--- config.mk ---
export PLATFORM = asap7
export DESIGN_NAME = exit_rd_arbiter_flat
export DESIGN_NICKNAME = d
export VERILOG_FILES = /design/src/rtl/exit_rd_arbiter_if.sv /design/src/rtl/exit_rd_arbiter.sv /design/src/flat_wrapper.sv
export SDC_FILE = /design/constraint.sdc
export NUM_CORES = 1
export LEC_CHECK = 0
export BUFFER_PORTS_ARGS = -buffer_cell BUFx2_ASAP7_75t_R
export CORE_AREA = 1.2 1.2 24.8 25
export CORNER = BC
export CTS_CLUSTER_DIAMETER = 50
export DETAILED_ROUTE_END_ITERATION = 7
export DIE_AREA = 0 0 26 26.2
export HOLD_SLACK_MARGIN = 6.0
export PLACE_DENSITY = 0.55
export SLEW_MARGIN = 15
export SYNTH_ARGS = -nofsm -noshare
export SYNTH_HDL_FRONTEND = slang
export SYNTH_SLANG_ARGS = --single-unit
--- constraint.sdc ---
# times in ps, capacitances in fF
create_clock -name aclk -period 600 [get_ports aclk]
set_clock_uncertainty 5 [all_clocks]
set_input_delay 120 -clock aclk [delete_from_list [all_inputs] [get_ports aclk]]
set_output_delay 120 -clock aclk [all_outputs]
set_load 2 [all_outputs]
--- src/rtl/exit_rd_arbiter_if.sv ---
// exit_rd_arbiter_if: AXI read-path bundle between NUM_REQ requesters (s_*) and the exit pipeline (m_*)
// slave: arbiter view (drives s_arready, s_r*, m_ar*, m_rready, rid_err); master: mirror for the environment
interface exit_rd_arbiter_if #(
  parameter int NUM_REQ = 4,
  parameter int ADDR_W = 33,
  parameter int DATA_W = 256,
  parameter int IDX_W = 3
);
  logic [NUM_REQ-1:0] s_arvalid, s_arready, s_rvalid, s_rready;
  logic [NUM_REQ*ADDR_W-1:0] s_araddr;
  logic [NUM_REQ*8-1:0] s_arlen;
  logic [DATA_W-1:0] s_rdata, m_rdata;
  logic [1:0] s_rresp, m_rresp;
  logic s_rlast, m_arvalid, m_arready, m_rvalid, m_rready, m_rlast, rid_err;
  logic [ADDR_W-1:0] m_araddr;
  logic [7:0] m_arlen;
  logic [IDX_W-1:0] m_arid, m_rid;
  modport slave (
    input s_arvalid, s_araddr, s_arlen, s_rready, m_arready, m_rvalid, m_rdata, m_rresp, m_rlast, m_rid,
    output s_arready, s_rvalid, s_rdata, s_rresp, s_rlast, m_arvalid, m_araddr, m_arlen, m_arid, m_rready, rid_err
  );
  modport master (
    output s_arvalid, s_araddr, s_arlen, s_rready, m_arready, m_rvalid, m_rdata, m_rresp, m_rlast, m_rid,
    input s_arready, s_rvalid, s_rdata, s_rresp, s_rlast, m_arvalid, m_araddr, m_arlen, m_arid, m_rready, rid_err
  );
endinterface

--- src/rtl/exit_rd_arbiter.sv ---
// exit_rd_arbiter: round-robin AR arbiter with R routing by id and per-requester in-flight burst caps
// aclk/areset: clock, async active-high reset; bus: exit_rd_arbiter_if.slave (requester AR/R + exit pipeline AR/R)
module exit_rd_arbiter #(
  parameter int NUM_REQ = 4,
  parameter int ADDR_W = 33,
  parameter int DATA_W = 256,
  parameter int IDX_W = 3,
  parameter int MAX_OUT = 8
) (
  input logic aclk,
  input logic areset,
  exit_rd_arbiter_if.slave bus
);
  localparam int NP = 2**IDX_W;
  localparam logic [3:0] LP_MAX = 4'(MAX_OUT);
  localparam logic [IDX_W:0] LP_NUM = (IDX_W+1)'(NUM_REQ);
  typedef enum logic {IDLE, ISSUE} state_t;
  state_t r_state, w_next;
  logic [IDX_W-1:0] r_ptr, r_id, w_win;
  logic [ADDR_W-1:0] r_addr, w_addr;
  logic [7:0] r_len, w_len;
  logic [3:0] r_cnt [NUM_REQ];
  logic r_err;
  logic [NP-1:0] w_elig, w_rrdy;
  logic [NUM_REQ-1:0] w_inc, w_dec;
  logic w_any, w_grant, w_rid_ok, w_rhs;
  always_comb begin
    w_elig = '0;
    for (int i = 0; i < NUM_REQ; i++) w_elig[i] = bus.s_arvalid[i] & (r_cnt[i] < LP_MAX);
  end
  // scanning from the farthest slot back to rr_ptr+1 leaves the nearest eligible one as winner
  always_comb begin
    w_any = 1'b0;
    w_win = '0;
    for (int k = NUM_REQ; k >= 1; k--)
      if (w_elig[IDX_W'((int'(r_ptr) + k) % NUM_REQ)]) begin
        w_any = 1'b1;
        w_win = IDX_W'((int'(r_ptr) + k) % NUM_REQ);
      end
  end
  always_comb begin
    w_addr = '0;
    w_len = '0;
    for (int i = 0; i < NUM_REQ; i++)
      if (w_win == IDX_W'(i)) begin
        w_addr = bus.s_araddr[i*ADDR_W +: ADDR_W];
        w_len = bus.s_arlen[i*8 +: 8];
      end
  end
  always_ff @(posedge aclk or posedge areset)
    if (areset) r_state <= IDLE;
    else r_state <= w_next;
  always_comb w_next = (r_state == IDLE) ? (w_any ? ISSUE : IDLE) : (bus.m_arready ? IDLE : ISSUE);
  always_comb begin
    w_grant = (r_state == IDLE) & w_any;
    w_inc = w_grant ? NUM_REQ'(1) << w_win : '0;
    bus.s_arready = w_inc;
    bus.m_arvalid = r_state == ISSUE;
  end
  always_ff @(posedge aclk or posedge areset)
    if (areset) begin
      r_ptr <= IDX_W'(NUM_REQ - 1);
      r_id <= '0;
      r_addr <= '0;
      r_len <= '0;
    end else if (w_grant) begin
      r_ptr <= w_win;
      r_id <= w_win;
      r_addr <= w_addr;
      r_len <= w_len;
    end
  assign bus.m_araddr = r_addr;
  assign bus.m_arlen = r_len;
  assign bus.m_arid = r_id;
  assign w_rid_ok = {1'b0, bus.m_rid} < LP_NUM;
  assign w_rrdy = NP'(bus.s_rready);
  // out-of-range ids are accepted and dropped so the pipeline never stalls on them
  assign bus.m_rready = w_rid_ok ? w_rrdy[bus.m_rid] : 1'b1;
  assign bus.s_rvalid = w_rid_ok ? NUM_REQ'(bus.m_rvalid) << bus.m_rid : '0;
  assign bus.s_rdata = bus.m_rdata;
  assign bus.s_rresp = bus.m_rresp;
  assign bus.s_rlast = bus.m_rlast;
  assign w_rhs = bus.m_rvalid & bus.m_rready & bus.m_rlast & w_rid_ok;
  assign w_dec = w_rhs ? NUM_REQ'(1) << bus.m_rid : '0;
  always_ff @(posedge aclk or posedge areset)
    if (areset) begin
      for (int i = 0; i < NUM_REQ; i++) r_cnt[i] <= '0;
    end else begin
      for (int i = 0; i < NUM_REQ; i++)
        if (w_inc[i] & ~w_dec[i]) r_cnt[i] <= r_cnt[i] + 4'd1;
        else if (w_dec[i] & ~w_inc[i] & (|r_cnt[i])) r_cnt[i] <= r_cnt[i] - 4'd1;
    end
  always_ff @(posedge aclk or posedge areset)
    if (areset) r_err <= 1'b0;
    else if (bus.m_rvalid & ~w_rid_ok) r_err <= 1'b1;
  assign bus.rid_err = r_err;
endmodule
--- src/flat_wrapper.sv ---
// flat-port wrapper written by rule: the top's interface ports become plain ports
module exit_rd_arbiter_flat 
#(
  parameter int NUM_REQ = 4,
  parameter int ADDR_W = 33,
  parameter int DATA_W = 256,
  parameter int IDX_W = 3,
  parameter int MAX_OUT = 8
)
  (aclk, areset, bus_s_arvalid, bus_s_araddr, bus_s_arlen, bus_s_rready, bus_m_arready, bus_m_rvalid, bus_m_rdata, bus_m_rresp, bus_m_rlast, bus_m_rid, bus_s_arready, bus_s_rvalid, bus_s_rdata, bus_s_rresp, bus_s_rlast, bus_m_arvalid, bus_m_araddr, bus_m_arlen, bus_m_arid, bus_m_rready, bus_rid_err);
  exit_rd_arbiter_if #(.NUM_REQ(NUM_REQ), .ADDR_W(ADDR_W), .DATA_W(DATA_W), .IDX_W(IDX_W)) bus_i ();
  input logic aclk;
  input logic areset;
  input wire logic [$bits(bus_i.s_arvalid)-1:0] bus_s_arvalid;
  input wire logic [$bits(bus_i.s_araddr)-1:0] bus_s_araddr;
  input wire logic [$bits(bus_i.s_arlen)-1:0] bus_s_arlen;
  input wire logic [$bits(bus_i.s_rready)-1:0] bus_s_rready;
  input wire logic [$bits(bus_i.m_arready)-1:0] bus_m_arready;
  input wire logic [$bits(bus_i.m_rvalid)-1:0] bus_m_rvalid;
  input wire logic [$bits(bus_i.m_rdata)-1:0] bus_m_rdata;
  input wire logic [$bits(bus_i.m_rresp)-1:0] bus_m_rresp;
  input wire logic [$bits(bus_i.m_rlast)-1:0] bus_m_rlast;
  input wire logic [$bits(bus_i.m_rid)-1:0] bus_m_rid;
  output wire logic [$bits(bus_i.s_arready)-1:0] bus_s_arready;
  output wire logic [$bits(bus_i.s_rvalid)-1:0] bus_s_rvalid;
  output wire logic [$bits(bus_i.s_rdata)-1:0] bus_s_rdata;
  output wire logic [$bits(bus_i.s_rresp)-1:0] bus_s_rresp;
  output wire logic [$bits(bus_i.s_rlast)-1:0] bus_s_rlast;
  output wire logic [$bits(bus_i.m_arvalid)-1:0] bus_m_arvalid;
  output wire logic [$bits(bus_i.m_araddr)-1:0] bus_m_araddr;
  output wire logic [$bits(bus_i.m_arlen)-1:0] bus_m_arlen;
  output wire logic [$bits(bus_i.m_arid)-1:0] bus_m_arid;
  output wire logic [$bits(bus_i.m_rready)-1:0] bus_m_rready;
  output wire logic [$bits(bus_i.rid_err)-1:0] bus_rid_err;
  assign bus_i.s_arvalid = bus_s_arvalid;
  assign bus_i.s_araddr = bus_s_araddr;
  assign bus_i.s_arlen = bus_s_arlen;
  assign bus_i.s_rready = bus_s_rready;
  assign bus_i.m_arready = bus_m_arready;
  assign bus_i.m_rvalid = bus_m_rvalid;
  assign bus_i.m_rdata = bus_m_rdata;
  assign bus_i.m_rresp = bus_m_rresp;
  assign bus_i.m_rlast = bus_m_rlast;
  assign bus_i.m_rid = bus_m_rid;
  assign bus_s_arready = bus_i.s_arready;
  assign bus_s_rvalid = bus_i.s_rvalid;
  assign bus_s_rdata = bus_i.s_rdata;
  assign bus_s_rresp = bus_i.s_rresp;
  assign bus_s_rlast = bus_i.s_rlast;
  assign bus_m_arvalid = bus_i.m_arvalid;
  assign bus_m_araddr = bus_i.m_araddr;
  assign bus_m_arlen = bus_i.m_arlen;
  assign bus_m_arid = bus_i.m_arid;
  assign bus_m_rready = bus_i.m_rready;
  assign bus_rid_err = bus_i.rid_err;
  exit_rd_arbiter #(.NUM_REQ(NUM_REQ), .ADDR_W(ADDR_W), .DATA_W(DATA_W), .IDX_W(IDX_W), .MAX_OUT(MAX_OUT)) u_core (.aclk(aclk), .areset(areset), .bus(bus_i));
endmodule
# ---- Yosys cells after proc, flatten, opt, wreduce, memory -nomap -nowiden
# Cells that the tools add are included.
dict set report classes {
  add_sub_neg 12
  order_cmp 10
  eq_ne 3
  n_shift 3
  mux 45
  bitwise_logic 35
  reduce_logical 13
}
# cell count
set op_table {}
lappend op_table {{33-bit 2-to-1 mux} 4}
lappend op_table {{4-bit 2-to-1 mux} 11}
lappend op_table {{8-bit 2-to-1 mux} 4}
lappend op_table {{1-bit AND} 21}
lappend op_table {{3-bit by 5-bit < comparator with 1-bit output, second input constant} 4}
lappend op_table {{1-bit 2-to-1 mux} 17}
lappend op_table {{4-bit by 1-bit adder with 4-bit output, second input constant} 4}
lappend op_table {{4-bit < comparator, second input constant} 4}
lappend op_table {{4-bit OR reduction} 4}
lappend op_table {{4-bit by 1-bit subtractor with 4-bit output, second input constant} 4}
lappend op_table {{1-bit binary-select mux with 3-bit select} 5}
lappend op_table {{3-bit 2-to-1 mux} 4}
lappend op_table {{1-bit inverter} 10}
lappend op_table {{2-bit nonzero test} 4}
lappend op_table {{2-bit OR reduction} 4}
lappend op_table {{1-bit by 3-bit left shift with 4-bit output, first input constant} 2}
lappend op_table {{3-bit by 2-bit equality test with 1-bit output, second input constant} 2}
lappend op_table {{2-bit by 1-bit adder with 2-bit output, second input constant} 2}
lappend op_table {{2-bit adder, second input constant} 2}
lappend op_table {{1-bit AND, first input constant} 4}
lappend op_table {{3-bit by 4-bit < comparator with 1-bit output, second input constant} 1}
lappend op_table {{1-bit by 3-bit left shift with 4-bit output} 1}
lappend op_table {{3-bit by 1-bit equality test with 1-bit output, second input constant} 1}
lappend op_table {{3-bit zero test} 1}
lappend op_table {{3-bit < comparator, second input constant} 1}
dict set report totals {
  regBits 64
  in_bits 438
  out_inout_bits 314
}

# ---- Depth between registers and ports, before layout
# Gate-level depths: netlist (run 1).
dict set report logic_depth {
  word_depth 17
  mapped_depth 9
  mapped_depth_nobuf 7
}

# ---- Least setup slack after synthesis (run 1)
# OpenSTA, ideal clock, no wires.
dict set report synth_path {
  path_kind {input -> output}
  startpoint {input port bus_s_arvalid[0]}
  endpoint {output port bus_s_arready[2]}
  arrival_time_ps 213.8
  required_ps 475.0
  path_slack_ps 261.2
  stages 5
  path_buffers 1
  path_cell_list {NAND2x1 OA211x2 AO21x2 BUFx6f NOR2x1}
}
dict set report synth_between {
  elab_chain_len 10
}
# element line
set synth_rtl {}
lappend synth_rtl {{start, declared} flat_wrapper.sv:14} ;# input wire logic [$bits(bus_i.s_arvalid)-1:0] bus_s_arvalid;
lappend synth_rtl {{1-bit AND (*)} exit_rd_arbiter.sv:29} ;# for (int i = 0; i < NUM_REQ; i++) w_elig[i] = bus.s_arvalid[i] & (r_cnt[i] < LP_MAX);
lappend synth_rtl {{1-bit binary-select mux with 3-bit select} exit_rd_arbiter.sv:36} ;# if (w_elig[IDX_W'((int'(r_ptr) + k) % NUM_REQ)]) begin
lappend synth_rtl {{1-bit 2-to-1 mux (not written as such) (2 in series)} exit_rd_arbiter.sv:36}
lappend synth_rtl {{3-bit 2-to-1 mux or 1-bit 2-to-1 mux (tied branches) (4 in series)} exit_rd_arbiter.sv:36}
lappend synth_rtl {{1-bit by 3-bit left shift with 4-bit output or 1-bit AND (tied branches)} {exit_rd_arbiter.sv:56, exit_rd_arbiter.sv:55}}
lappend synth_rtl {{4-bit 2-to-1 mux (*)} exit_rd_arbiter.sv:56} ;# w_inc = w_grant ? NUM_REQ'(1) << w_win : '0;
lappend synth_rtl {{end, declared} flat_wrapper.sv:24} ;# output wire logic [$bits(bus_i.s_arready)-1:0] bus_s_arready;
# Every way passes the cells marked *; elsewhere a longest branch is shown, timed or not. The select of a mux whose other input is x is not followed.

# ---- Worst setup path after layout (run 1)
dict set report layout_path {
  startpoint {input port bus_s_arvalid[3]}
  endpoint {output port bus_s_arready[2]}
}
# Same word-level chain as after synthesis.

==> results of run 1 <==
[report_power, final]
group	total, mW	internal (mW)	switching (mW)
Clock	0.182	0.113	0.0685
Sequential	0.305	0.258	0.0472
Combinational	0.365	0.194	0.172
[path summary, 6_finish.rpt]
| path | from | end | slack [ps] | depth (start not counted) |
|---|---|---|---|---|
| setup reg to reg | u_core.r_cnt[7] | u_core.bus.m_araddr[30] | 264 | 6 |
| hold / removal | u_core.bus.m_arid[0] | u_core.bus.m_arid[0] | 35 | 1 |
| hold reg to reg | u_core.bus.m_arid[0] | u_core.bus.m_arid[0] | 35 | 1 |
| max in group asynchronous | areset | u_core.r_ptr[1] | 403 | 2 |
| setup / recovery | bus_s_arvalid[3] | bus_s_arready[2] | 181 | 6 |
| min in group asynchronous | areset | u_core.bus.m_araddr[8] | 92 | 2 |
[metrics by stage]
step | cells | instance area, um2 | hold slack [ps] | setup WS, ps
2_1_floorplan | 818 | 87.9 | 32.0 | 261
5_1_grt | 949 | 91.3 | 36.0 | 171
3_3_place_gp | 933 | 88.6 | 33.7 | 177
4_1_cts | 949 | 91.3 | 34.2 | 175
3_5_place_dp | 933 | 88.6 | 33.3 | 175
6_report | 949 | 91.3 | 34.6 | 181
[per-layer routing]
metal  up-vias  GRT usage (%)  wire length, um
M1        2219              -                -
M2        3336           9.40              961
M3         513           7.92             1080
M4         440           2.43              354
M5         194           3.39              356
M6          14           2.87              161
M7           -          0.299               19
[layout make-up]
class                           count  share of cell area [%]
Sequential cell                    63                    26.2
Clock inverter                      1                  0.0799
Multi-Input combinational cell    331                    40.1
Tap cell                          174                    5.56
Tie cell                           64                    3.07
Timing Repair Buffer              239                    19.2
Inverter                           62                    2.99
Clock buffer                       15                    2.84
[cells by family (layout without fill, tap and decap cells)]
| kind of cell | count (synthesis) | in the layout | synth area share (%) |
|---|---|---|---|
| flops | 63 | 63 | 28.0 |
| compound gates | 181 | 181 | 25.7 |
| other cells | 2 | 64 | 0.103 |
| simple gates | 138 | 138 | 15.0 |
| xor+xnor | 12 | 12 | 2.38 |
| buf+inv | 360 | 317 | 28.9 |
[critical path, stage by stage]
cell     delay [ps]
BUFx2            12
AND2x2           18
AO221x1          25
AO21x2           64
NOR2x1           29
BUFx2            23
[synthesized netlist by cell type, types with 6 or more instances]
library cell,n,area (um2)
AND3x1,6,0.525
NAND2x1,13,1.14
BUFx2,294,21.4
XNOR2x1,7,1.22
AND4x1,7,0.714
OA21x2,13,1.33
OA22x2,34,4.96
INVx1,62,2.71
AO21x1,58,5.07
OAI21x1,12,1.40
NOR2x1,9,0.787
AND2x2,85,7.44
OR3x1,7,0.612
AO221x1,43,6.27
DFFASRHQNx1,63,23.9
[state kept, by name (all words and copies together) (netlist names)]
signal / cells
u_core.bus.m_araddr: 33
u_core.bus.m_arlen: 8
u_core.bus.m_arvalid: 1
u_core.bus.rid_err: 1
u_core.r_ptr: 2
u_core.bus.m_arid: 2
u_core.r_cnt: 16
==> results.md, run 1 <==
* Worst slew pin tran at 201 ps
* Yosys Warn Count at 1
* DP HPWL at 2.20 mm
* Vias in the first global route at 6524
* Cell variety after synth at 39
* Gr usage total at about 5.0%
* CTS tree: built
* CTS Hold Bufs at 0
* Peak VDD IR at about 0.0017 V
* Clk slew on worst S/H paths at 11 ps
* Final hold vios at 0
* Site Rows at 87
* Final core area utilization at ~17%
* Post-layout min period at 419 ps
* RSZ-0062 raised after global routing: no
* DRT Wirelength at 2.94 mm
* Worst-Skew Late Latency at 43 ps
* Mapped cell area at 85.2 um2
* Wire per inst at 3.09 um
* Seq. cell area at 23.9 um2
* 1st-iter DRT viols at 137
* Commonest non-fill, non-tap cells in the layout: 236 x BUFx2, 85 x AND2x2, 63 x DFFASRHQNx1, 63 x TIEHIx1, 61 x INVx1
* Pre-antenna DRT Iters at 4
* CP Class: primary input to output port
* Area Growth Syn to Fin at 7.12%
* Fillers at 2253
* Power Dens Cells at 9340 nW/um2
* Global placement routability congestion at about 0.55
* Hold WC Path Type: register to register
* Post-CTS sizing at 0
* Critical Path Fanout Max at 49
* Setup TNS at 0 ps
* TritonCTS Buffers at 9
* DRC at 0
* Max-slew headroom at 37.1%
* Status: complete, no violations
* Worst path required time at 475 ps
* H-tree depth at 3
* Num ports at 752
* Area of the multi-input gates at 36.6 um2
* Fmax at 2.39 GHz
* Root Driver: BUFx8
* Initial core utilization at 15.4%
* Max-slew violations at 0
* Post-Synthesis Cells at 756
* Most common cell after layout, fill and taps aside: BUFx2
* Seq/Total Area, Yosys at 28.0%
* Asr flop ratio synth at 100%
* ANT cells at 0
* Max Buffers Root-to-Sink at 2
* Die Wd at 26 um
* NumNets Final at 1208
* Final setup fails at 0
* CP Launch Type: primary input
* Antenna Nets Post-Route at 0
* First-pass GRT wire length at 4.00 mm
* Max-cap viol count at 0
* CTS sink cnt at 63
* Final Power at 0.852 mW
* Vias/cell at 7.08
* Setup Buffers After CTS at 0
* Main synth FF type: DFFASRHQNx1
* Die span in y at 26.2 um
* Final Cycle Share at a little over two thirds
* Ratio of cells with drive above 1 in the final layout at 52.6%
* Arr. time, crit path at 294 ps
* Via count at 6716
* Largest net degree at the start of global routing at 50
* Syn avg cell area at approximately 0.11 um2
* Setup crit end kind: output port
* PortBufs at between 200 and 250
* Total die area at 681 um2
* P_leak at 47.8 nW
* Post-synthesis register bit count at 63
* Total core area at 553 um2
* Global route overflow at 0
(Power assumes the default switching activity.)
==> run 2: changes to the inputs <==
--- a/config.mk
+++ b/config.mk
@@ -6,13 +6,13 @@
 export NUM_CORES = 1
 export LEC_CHECK = 0
 export BUFFER_PORTS_ARGS = -buffer_cell BUFx2_ASAP7_75t_R
-export CORE_AREA = 1.2 1.2 24.8 25
+export CORE_AREA = 1.2 1.2 24.3 24.5
 export CORNER = BC
 export CTS_CLUSTER_DIAMETER = 50
 export DETAILED_ROUTE_END_ITERATION = 7
-export DIE_AREA = 0 0 26 26.2
+export DIE_AREA = 0 0 25.5 25.7
 export HOLD_SLACK_MARGIN = 6.0
-export PLACE_DENSITY = 0.55
+export PLACE_DENSITY = 0.56
 export SLEW_MARGIN = 15
 export SYNTH_ARGS = -nofsm -noshare
 export SYNTH_HDL_FRONTEND = slang
==> constraint.sdc (replaced) <==
# times in ps, capacitances in fF
create_clock -name aclk -period 405 [get_ports aclk]
set_clock_uncertainty 5 [all_clocks]
set_input_delay 81 -clock aclk [delete_from_list [all_inputs] [get_ports aclk]]
set_output_delay 81 -clock aclk [all_outputs]
set_load 2 [all_outputs]
==> run 2 against run 1 <==
Effect of this change: critical path depth is 1 lower; total power is 46% higher; register-to-register slack worse by 150 ps; final area hardly changed; critical endpoint is now bus_s_arready[1]; largest cell class unchanged.
==> results.md, run 2 (synthesis gave the netlist of run 1 again) <==
* CTS sink cnt at 63
* Initial core utilization at 16.1%
* Via count at 6732
* DRC at 0
* Commonest non-fill, non-tap cells in the layout: 234 x BUFx2, 85 x AND2x2, 63 x DFFASRHQNx1, 63 x TIEHIx1, 61 x INVx1
* Max-cap viol count at 0
* P_leak at about 48 nW
* DP HPWL at 2.36 mm
* Setup Buffers After CTS at 0
* Worst path cell trace: AND2x2, AO221x2, NAND2x1, AND3x1, BUFx2
* Pre-antenna DRT Iters at 4
* Hold WC Path Type: register to register
* 1st-iter DRT viols at 134
* NumNets Final at ~1200
* Buf+Inv Stages, Crit Path at 1
* First-pass GRT wire length at ~4.1 mm
* Final hold vios at 0
* Global route overflow at 0
* Worst-Skew Late Latency at between 40 and 50 ps
* Max Buffers Root-to-Sink at 2
* ANT cells at 0
* Delay-heaviest family, CP: simple AND/OR/NAND/NOR gates
* Total die area at 655 um2
* Gr usage total at 5.30%
* TritonCTS Buffers at 9
* Worst slew pin tran at 163 ps
* CTS Hold Bufs at 0
* Die Wd at 25.5 um
* Critical R2R Capture: u_core.bus.m_araddr[9]
* Num ports at roughly 750
* Vias in the first global route at ~6300
* Setup crit end kind: output port
* Clk slew on worst S/H paths at 12 ps
* Post-CTS sizing at 0
* Worst path required time at 319 ps
* PortBufs at 234
* CP Launch Type: register
* Antenna Nets Post-Route at 0
* Worst Setup SP: u_core.r_cnt[3]
* Fmax at a little over 3 GHz
* CP Class: register to output port
* Largest net degree at the start of global routing at 43
* Largest register FFs at 33
* Final Power at 1.24 mW
* Max-slew violations at 0
* Status: complete, no violations
* Final Cycle Share at 81.8%
* RSZ-0062 raised after global routing: no
* Root Driver: BUFx8
* DRT Wirelength at 3.03 mm
* Global placement routability congestion at about 0.56
* Termination of the worst setup path: bus_s_arready[1]
* R2R Setup Slk at 112 ps
* Wire per inst at 3.20 um
* Register-to-Register Path Depth at 6
* Setup TNS at 0 ps
* Critical Path Fanout Max at 12
* Post-layout min period at approximately 330 ps
* Power Dens Cells at 13600 nW/um2
* CP max stage cell: DFFASRHQNx1
* Area Growth Syn to Fin at 7.20%
* Vias/cell at just over 7
* Final setup fails at 0
* Ratio of cells with drive above 1 in the final layout at between 50% and 60%
* R2r startpoint: u_core.r_cnt[3]
* Arr. time, crit path at around 250 ps
* Most common cell after layout, fill and taps aside: BUFx2
* Site Rows at 85
* Peak VDD IR at 0.00190 V
* Die span in y at 25.7 um
* Total core area at 529 um2
* CTS tree: built
* Crit path depth at 5
* H-tree depth at 3
* Crit path largest cell delay at 58 ps
* Max-slew headroom at 49.1%
==> run 2: changes by cell type in the layout (fill, tap and decap cells not counted), sizes merged <==
cell	change
INV	+3
==> run 2: routing by layer <==
| metal | up-vias | global-route usage (%) | wire length (um) |
|---|---|---|---|
| M5 | 180 | 4.10 | 396 |
| M2 | 3278 | 10.0 | 1010 |
| M4 | 502 | 3.69 | 486 |
| M6 | 4 | 2.39 | 117 |
| M7 | - | 0.0591 | 4 |
| M3 | 542 | 7.63 | 1020 |
| M1 | 2226 | - | - |
==> run 2: area by class of cell <==
| class | count | area [um2] |
|---|---|---|
| clock buffers | 12 | 2.16 |
| clock inverters | 4 | 0.321 |
| fillers | 2179 | 438 |
| inverters | 62 | 2.73 |
| multi-input cells | 331 | 36.6 |
| flip-flops and latches | 63 | 23.9 |
| well taps | 170 | 4.96 |
| tie cells | 64 | 2.80 |
| repair buffers | 242 | 17.9 |
==> run 2: power breakdown <==
part	internal, mW	total [mW]	switching, mW
Clock	0.144	0.248	0.104
Combinational	0.288	0.541	0.253
Sequential	0.382	0.452	0.0708
Total	0.813	1.24	0.427
==> run 2: how the worst min path moves through the flow <==
| stage | from | end | slack (ps) | depth (start not counted) |
|---|---|---|---|---|
| global placement | u_core.bus.m_arid[1] | u_core.bus.m_arid[1] | 34 | 1 |
| CTS | bus_m_arready | u_core.bus.m_arvalid | 33 | 2 |
| floorplan | u_core.bus.m_arid[0] | u_core.bus.m_arid[0] | 32 | 1 |
| detailed placement | u_core.bus.m_arid[0] | u_core.bus.m_arid[0] | 35 | 1 |
| finish | u_core.bus.m_arid[0] | u_core.bus.m_arid[0] | 35 | 1 |
| global route | bus_m_arready | u_core.bus.m_arvalid | 34 | 2 |
==> run 2: worst register-to-register path, stage by stage, from the launching register on <==
cell and delay (ps):
DFFASRHQNx1 58, AND2x2 29, AO221x2 33, NAND2x1 35, AND2x2 55, AO221x1 49
OA22x2 17
==> run 2: metrics by stage <==
stage	hold WS [ps]	std cells	area (um2)	setup slack (ps)	util (%)
finish	34.6	948	91.3	73.6	17.3
global route	33.6	948	91.3	60.8	17.3
CTS	33.4	948	91.3	66.3	17.3
detailed placement	34.5	932	88.9	84.6	16.8
global placement	33.7	932	88.9	88.1	16.8
floorplan	32.0	818	87.9	144	-
==> run 3: changes to the inputs <==
--- a/config.mk
+++ b/config.mk
@@ -5,12 +5,13 @@
 export SDC_FILE = /design/constraint.sdc
 export NUM_CORES = 1
 export LEC_CHECK = 0
+export ABC_AREA = 1
 export BUFFER_PORTS_ARGS = -buffer_cell BUFx2_ASAP7_75t_R
-export CORE_AREA = 1.2 1.2 24.3 24.5
+export CORE_AREA = 1.2 1.2 24.8 25
 export CORNER = BC
 export CTS_CLUSTER_DIAMETER = 50
 export DETAILED_ROUTE_END_ITERATION = 7
-export DIE_AREA = 0 0 25.5 25.7
+export DIE_AREA = 0 0 26 26.2
 export HOLD_SLACK_MARGIN = 6.0
 export PLACE_DENSITY = 0.56
 export SLEW_MARGIN = 15
==> constraint.sdc (replaced) <==
# times in ps, capacitances in fF
create_clock -name aclk -period 317 [get_ports aclk]
set_clock_uncertainty 5 [all_clocks]
set_input_delay 63.4 -clock aclk [delete_from_list [all_inputs] [get_ports aclk]]
set_output_delay 63.4 -clock aclk [all_outputs]
set_load 2 [all_outputs]
==> run 3 against run 2 <==
Effect of this change: the flow now finishes with violations (setup timing); sequential cell count stayed put; area after synthesis rose by 6.9%; global-route usage shrank 0.24 points; clock-buffer cell count increased by 3; wire length shrank 1.9%; final area up 12%; synthesized cell count rose by 4.0%; highest routed layer unchanged; first-iteration DRC count fell by 22%; critical path depth up 8; setup slack worse by 81 ps.
==> results.md, run 3 <==
* Initial core utilization at between 15 and 20%
* Area contributors post-synth: DFFASRHQNx1 26%, BUFx2 22%, OAI21x1 12%, AO22x1 10%, AOI21x1 5.0%
* Asr flop ratio synth at 100%
* Worst Hold Endpoint: u_core.bus.m_arvalid
* Wire per inst at 2.88 um
* Area leader, netlist: DFFASRHQNx1
* Setup crit end kind: output port
* Die Wd at roughly 26 um
* Total die area at 681 um2
* Syn avg cell area at 0.116 um2
* DP HPWL at 2.47 mm
* Placed Area at 97.1 um2
* TritonCTS Buffers at 9
* Yosys Warn Count at 1
* PortBufs at 234
* Seq. cell area at 23.9 um2
* Mapped cell area at 91.1 um2
* Seq/Total Area, Yosys at 26.2%
* Adder-cell share of the synthesized area at 0%
* Largest net degree at the start of global routing at 36
* Worst Hold Launch: bus_m_arready
* Clk slew on worst S/H paths at 12 ps
* Max-slew headroom at 57.0%
* Die span in y at 26.2 um
* Largest register FFs at 33
* Site Rows at 87
* Final Cycle Share at 102%
* Post-Synthesis Cells at 786
* Final WS setup at -7.43 ps
* Post-synthesis xor/xnor area fraction at 2.66%
* Top-count cell post-synth: BUFx2
* Root Driver: BUFx8
* Register-to-Register Path Depth at 17
* Main synth FF type: DFFASRHQNx1
* CP Class: register to output port
* Synth cell count leaders: 281 x BUFx2, 92 x OAI21x1, 79 x INVx1
* Post-synthesis register bit count at 63
* Vias/cell at 6.71
* Worst slew pin tran at approximately 140 ps
* Total core area at 553 um2
* R2R Setup Slk at ~12 ps
* CP Launch Type: register
* Ratio of cells with drive above 1 in the final layout at 41.8%
* Worst path required time at 249 ps
* Cell variety after synth at 37
* Worst path cell trace: BUFx6f, INVx4, BUFx6f, AOI21x1, OAI21x1, NAND2x1, NAND2x1, AOI21x1, NOR2x2, BUFx6f, NAND2x2, NOR2x2, BUFx6f
* Largest family of logic cells by synthesized area: compound AO/OA/AOI/OAI gates
* Critical Path Fanout Max at 6
* Hold WC Path Type: primary input to register
* Fmax at 3.08 GHz
* Final setup fails at 4
* Area share of the largest cell type after synthesis at approximately a quarter
* Worst hold stages at 2
* Worst-Skew Late Latency at about 43 ps
* Compound-Gate Fraction of Synth Area at 30.2%
* Max Buffers Root-to-Sink at 2
* CP max stage cell: DFFASRHQNx1
* Antenna Nets Post-Route at 0
* Global placement routability congestion at 0.567
* Fillers at 2253
* H-tree depth at 3
* Num ports at 752
* Max-slew violations at 0
* CTS Hold Bufs at 0
* Gr usage total at 5.06%
* M4 wire len at roughly 440 um
* 1st-iter DRT viols at 104
* CP dominant cell by count: BUFx6f
* Arr. time, crit path at about 260 ps
* Critical R2R Capture: u_core.r_cnt[10]
* CTS tree: built
* DRT Wirelength at between 2 and 3 mm
* Area Growth Syn to Fin at 12.2%
* M2 wire length at 957 um
* NumNets Final at 1291
* Pre-antenna DRT Iters at 2
* CTS sink cnt at 63
* Failing checks: setup timing
* Setup TNS at -19.5 ps
* Final hold vios at 0
* R2r startpoint: u_core.r_ptr[0]
* Most common cell after layout, fill and taps aside: BUFx2
* DRC at 0
* Vias in the first global route at 6660
* ANT cells at 0
* Status: finished, violations left
* Max-cap viol count at 0
* Global route overflow at 0
* Post-layout min period at approximately 320 ps
* Simple-gate share of the synthesized area at 12.8%
* RSZ-0062 raised after global routing: yes
* Routed wl M3 at around 1.1 mm
* Area of the multi-input gates at 41.6 um2
* Crit path largest cell delay at ~46 ps
* First-pass GRT wire length at 4.10 mm
* Via count at 6928
* Commonest non-fill, non-tap cells in the layout: 233 x BUFx2, 92 x OAI21x1, 76 x INVx1
* Final Instance Area at 102 um2
[run 3: cell count changes after synthesis, sizes merged, moves of 14 or more]
| cell | delta |
|---|---|
| AOI21 | +34 |
| AO22 | +68 |
| INV | +21 |
| XOR2 | +14 |
| AO221 | -44 |
| OA22 | -34 |
| NOR2 | +17 |
| OAI21 | +80 |
| AND2 | -69 |
| AO21 | -52 |
| NAND2 | +19 |
[run 3: worst max-delay path by stage]
stage	startpoint	to	slack, ps	depth (start not counted)
floorplan	u_core.r_cnt[15]	u_core.r_cnt[4]	35	11
global placement	bus_s_arvalid[3]	bus_s_arready[1]	7	12
detailed placement	bus_s_arvalid[3]	bus_s_arready[1]	8	12
CTS	u_core.r_ptr[0]	bus_s_arready[1]	-11	11
global route	u_core.r_ptr[0]	bus_s_arready[1]	-18	11
finish	u_core.r_ptr[0]	bus_s_arready[1]	-7	13
[run 3: final cells by class]
| type | instances | area share [%] |
|---|---|---|
| clock inverters | 1 | 0.0855 |
| flip-flops and latches | 63 | 23.4 |
| inverters | 83 | 3.68 |
| tie cells | 64 | 2.74 |
| clock buffers | 15 | 2.48 |
| well taps | 174 | 4.96 |
| repair buffers | 285 | 22.0 |
| multi-input cells | 347 | 40.7 |
[run 3: cells by family (layout without fill, tap and decap cells)]
| kind of cell | after synthesis | count (layout) |
|---|---|---|
| and+or+nand+nor | 107 | 107 |
| xor gates and xnor gates | 15 | 15 |
| other | 2 | 64 |
| AOI/OAI and AO/OA | 225 | 225 |
| buffers and inverters | 374 | 384 |
| DFF | 63 | 63 |
[run 3: timing repair]
action | 4_1_cts | 5_1_grt
resized for setup | 10 | 2
endpoints found under the setup margin | 4 | 4
gates cloned | 1 | 0
pin swaps | 10 | 10
setup buffers | 20 | 2
[run 3: critical path, delay by kind of cell, from the launching register on]
kind | cells | cell delay, ps
buffers and inverters | 5 | 75
AND/OR/NAND/NOR | 5 | 51
flip-flops | 1 | 46
AO/OA/AOI/OAI | 3 | 34
[run 3: metrics by stage]
step                      hold slack [ps]  utilization [%]  setup slack (ps)  std cells
after global placement               32.8             17.6              6.98        993
after global routing                 17.3             18.5             -17.5       1032
after CTS                            17.0             18.4             -10.8       1030
final                                20.6             18.5             -7.43       1032
after floorplan                      31.8                -              34.7        848
after detailed placement             33.2             17.6              7.77        993
[run 3: per-layer routing]
metal,vias up,GRT usage [%],share of wire [%]
M6,8,2.17,4.0
M3,481,8.41,38
M4,419,3.07,15
M2,3437,9.57,32
M5,190,2.82,10
M7,-,0.166,0.37
M1,2393,-,-
Power of run 3 is not shown: default switching activity piles up to over one toggle a cycle in this logic, so the estimate is an artifact.
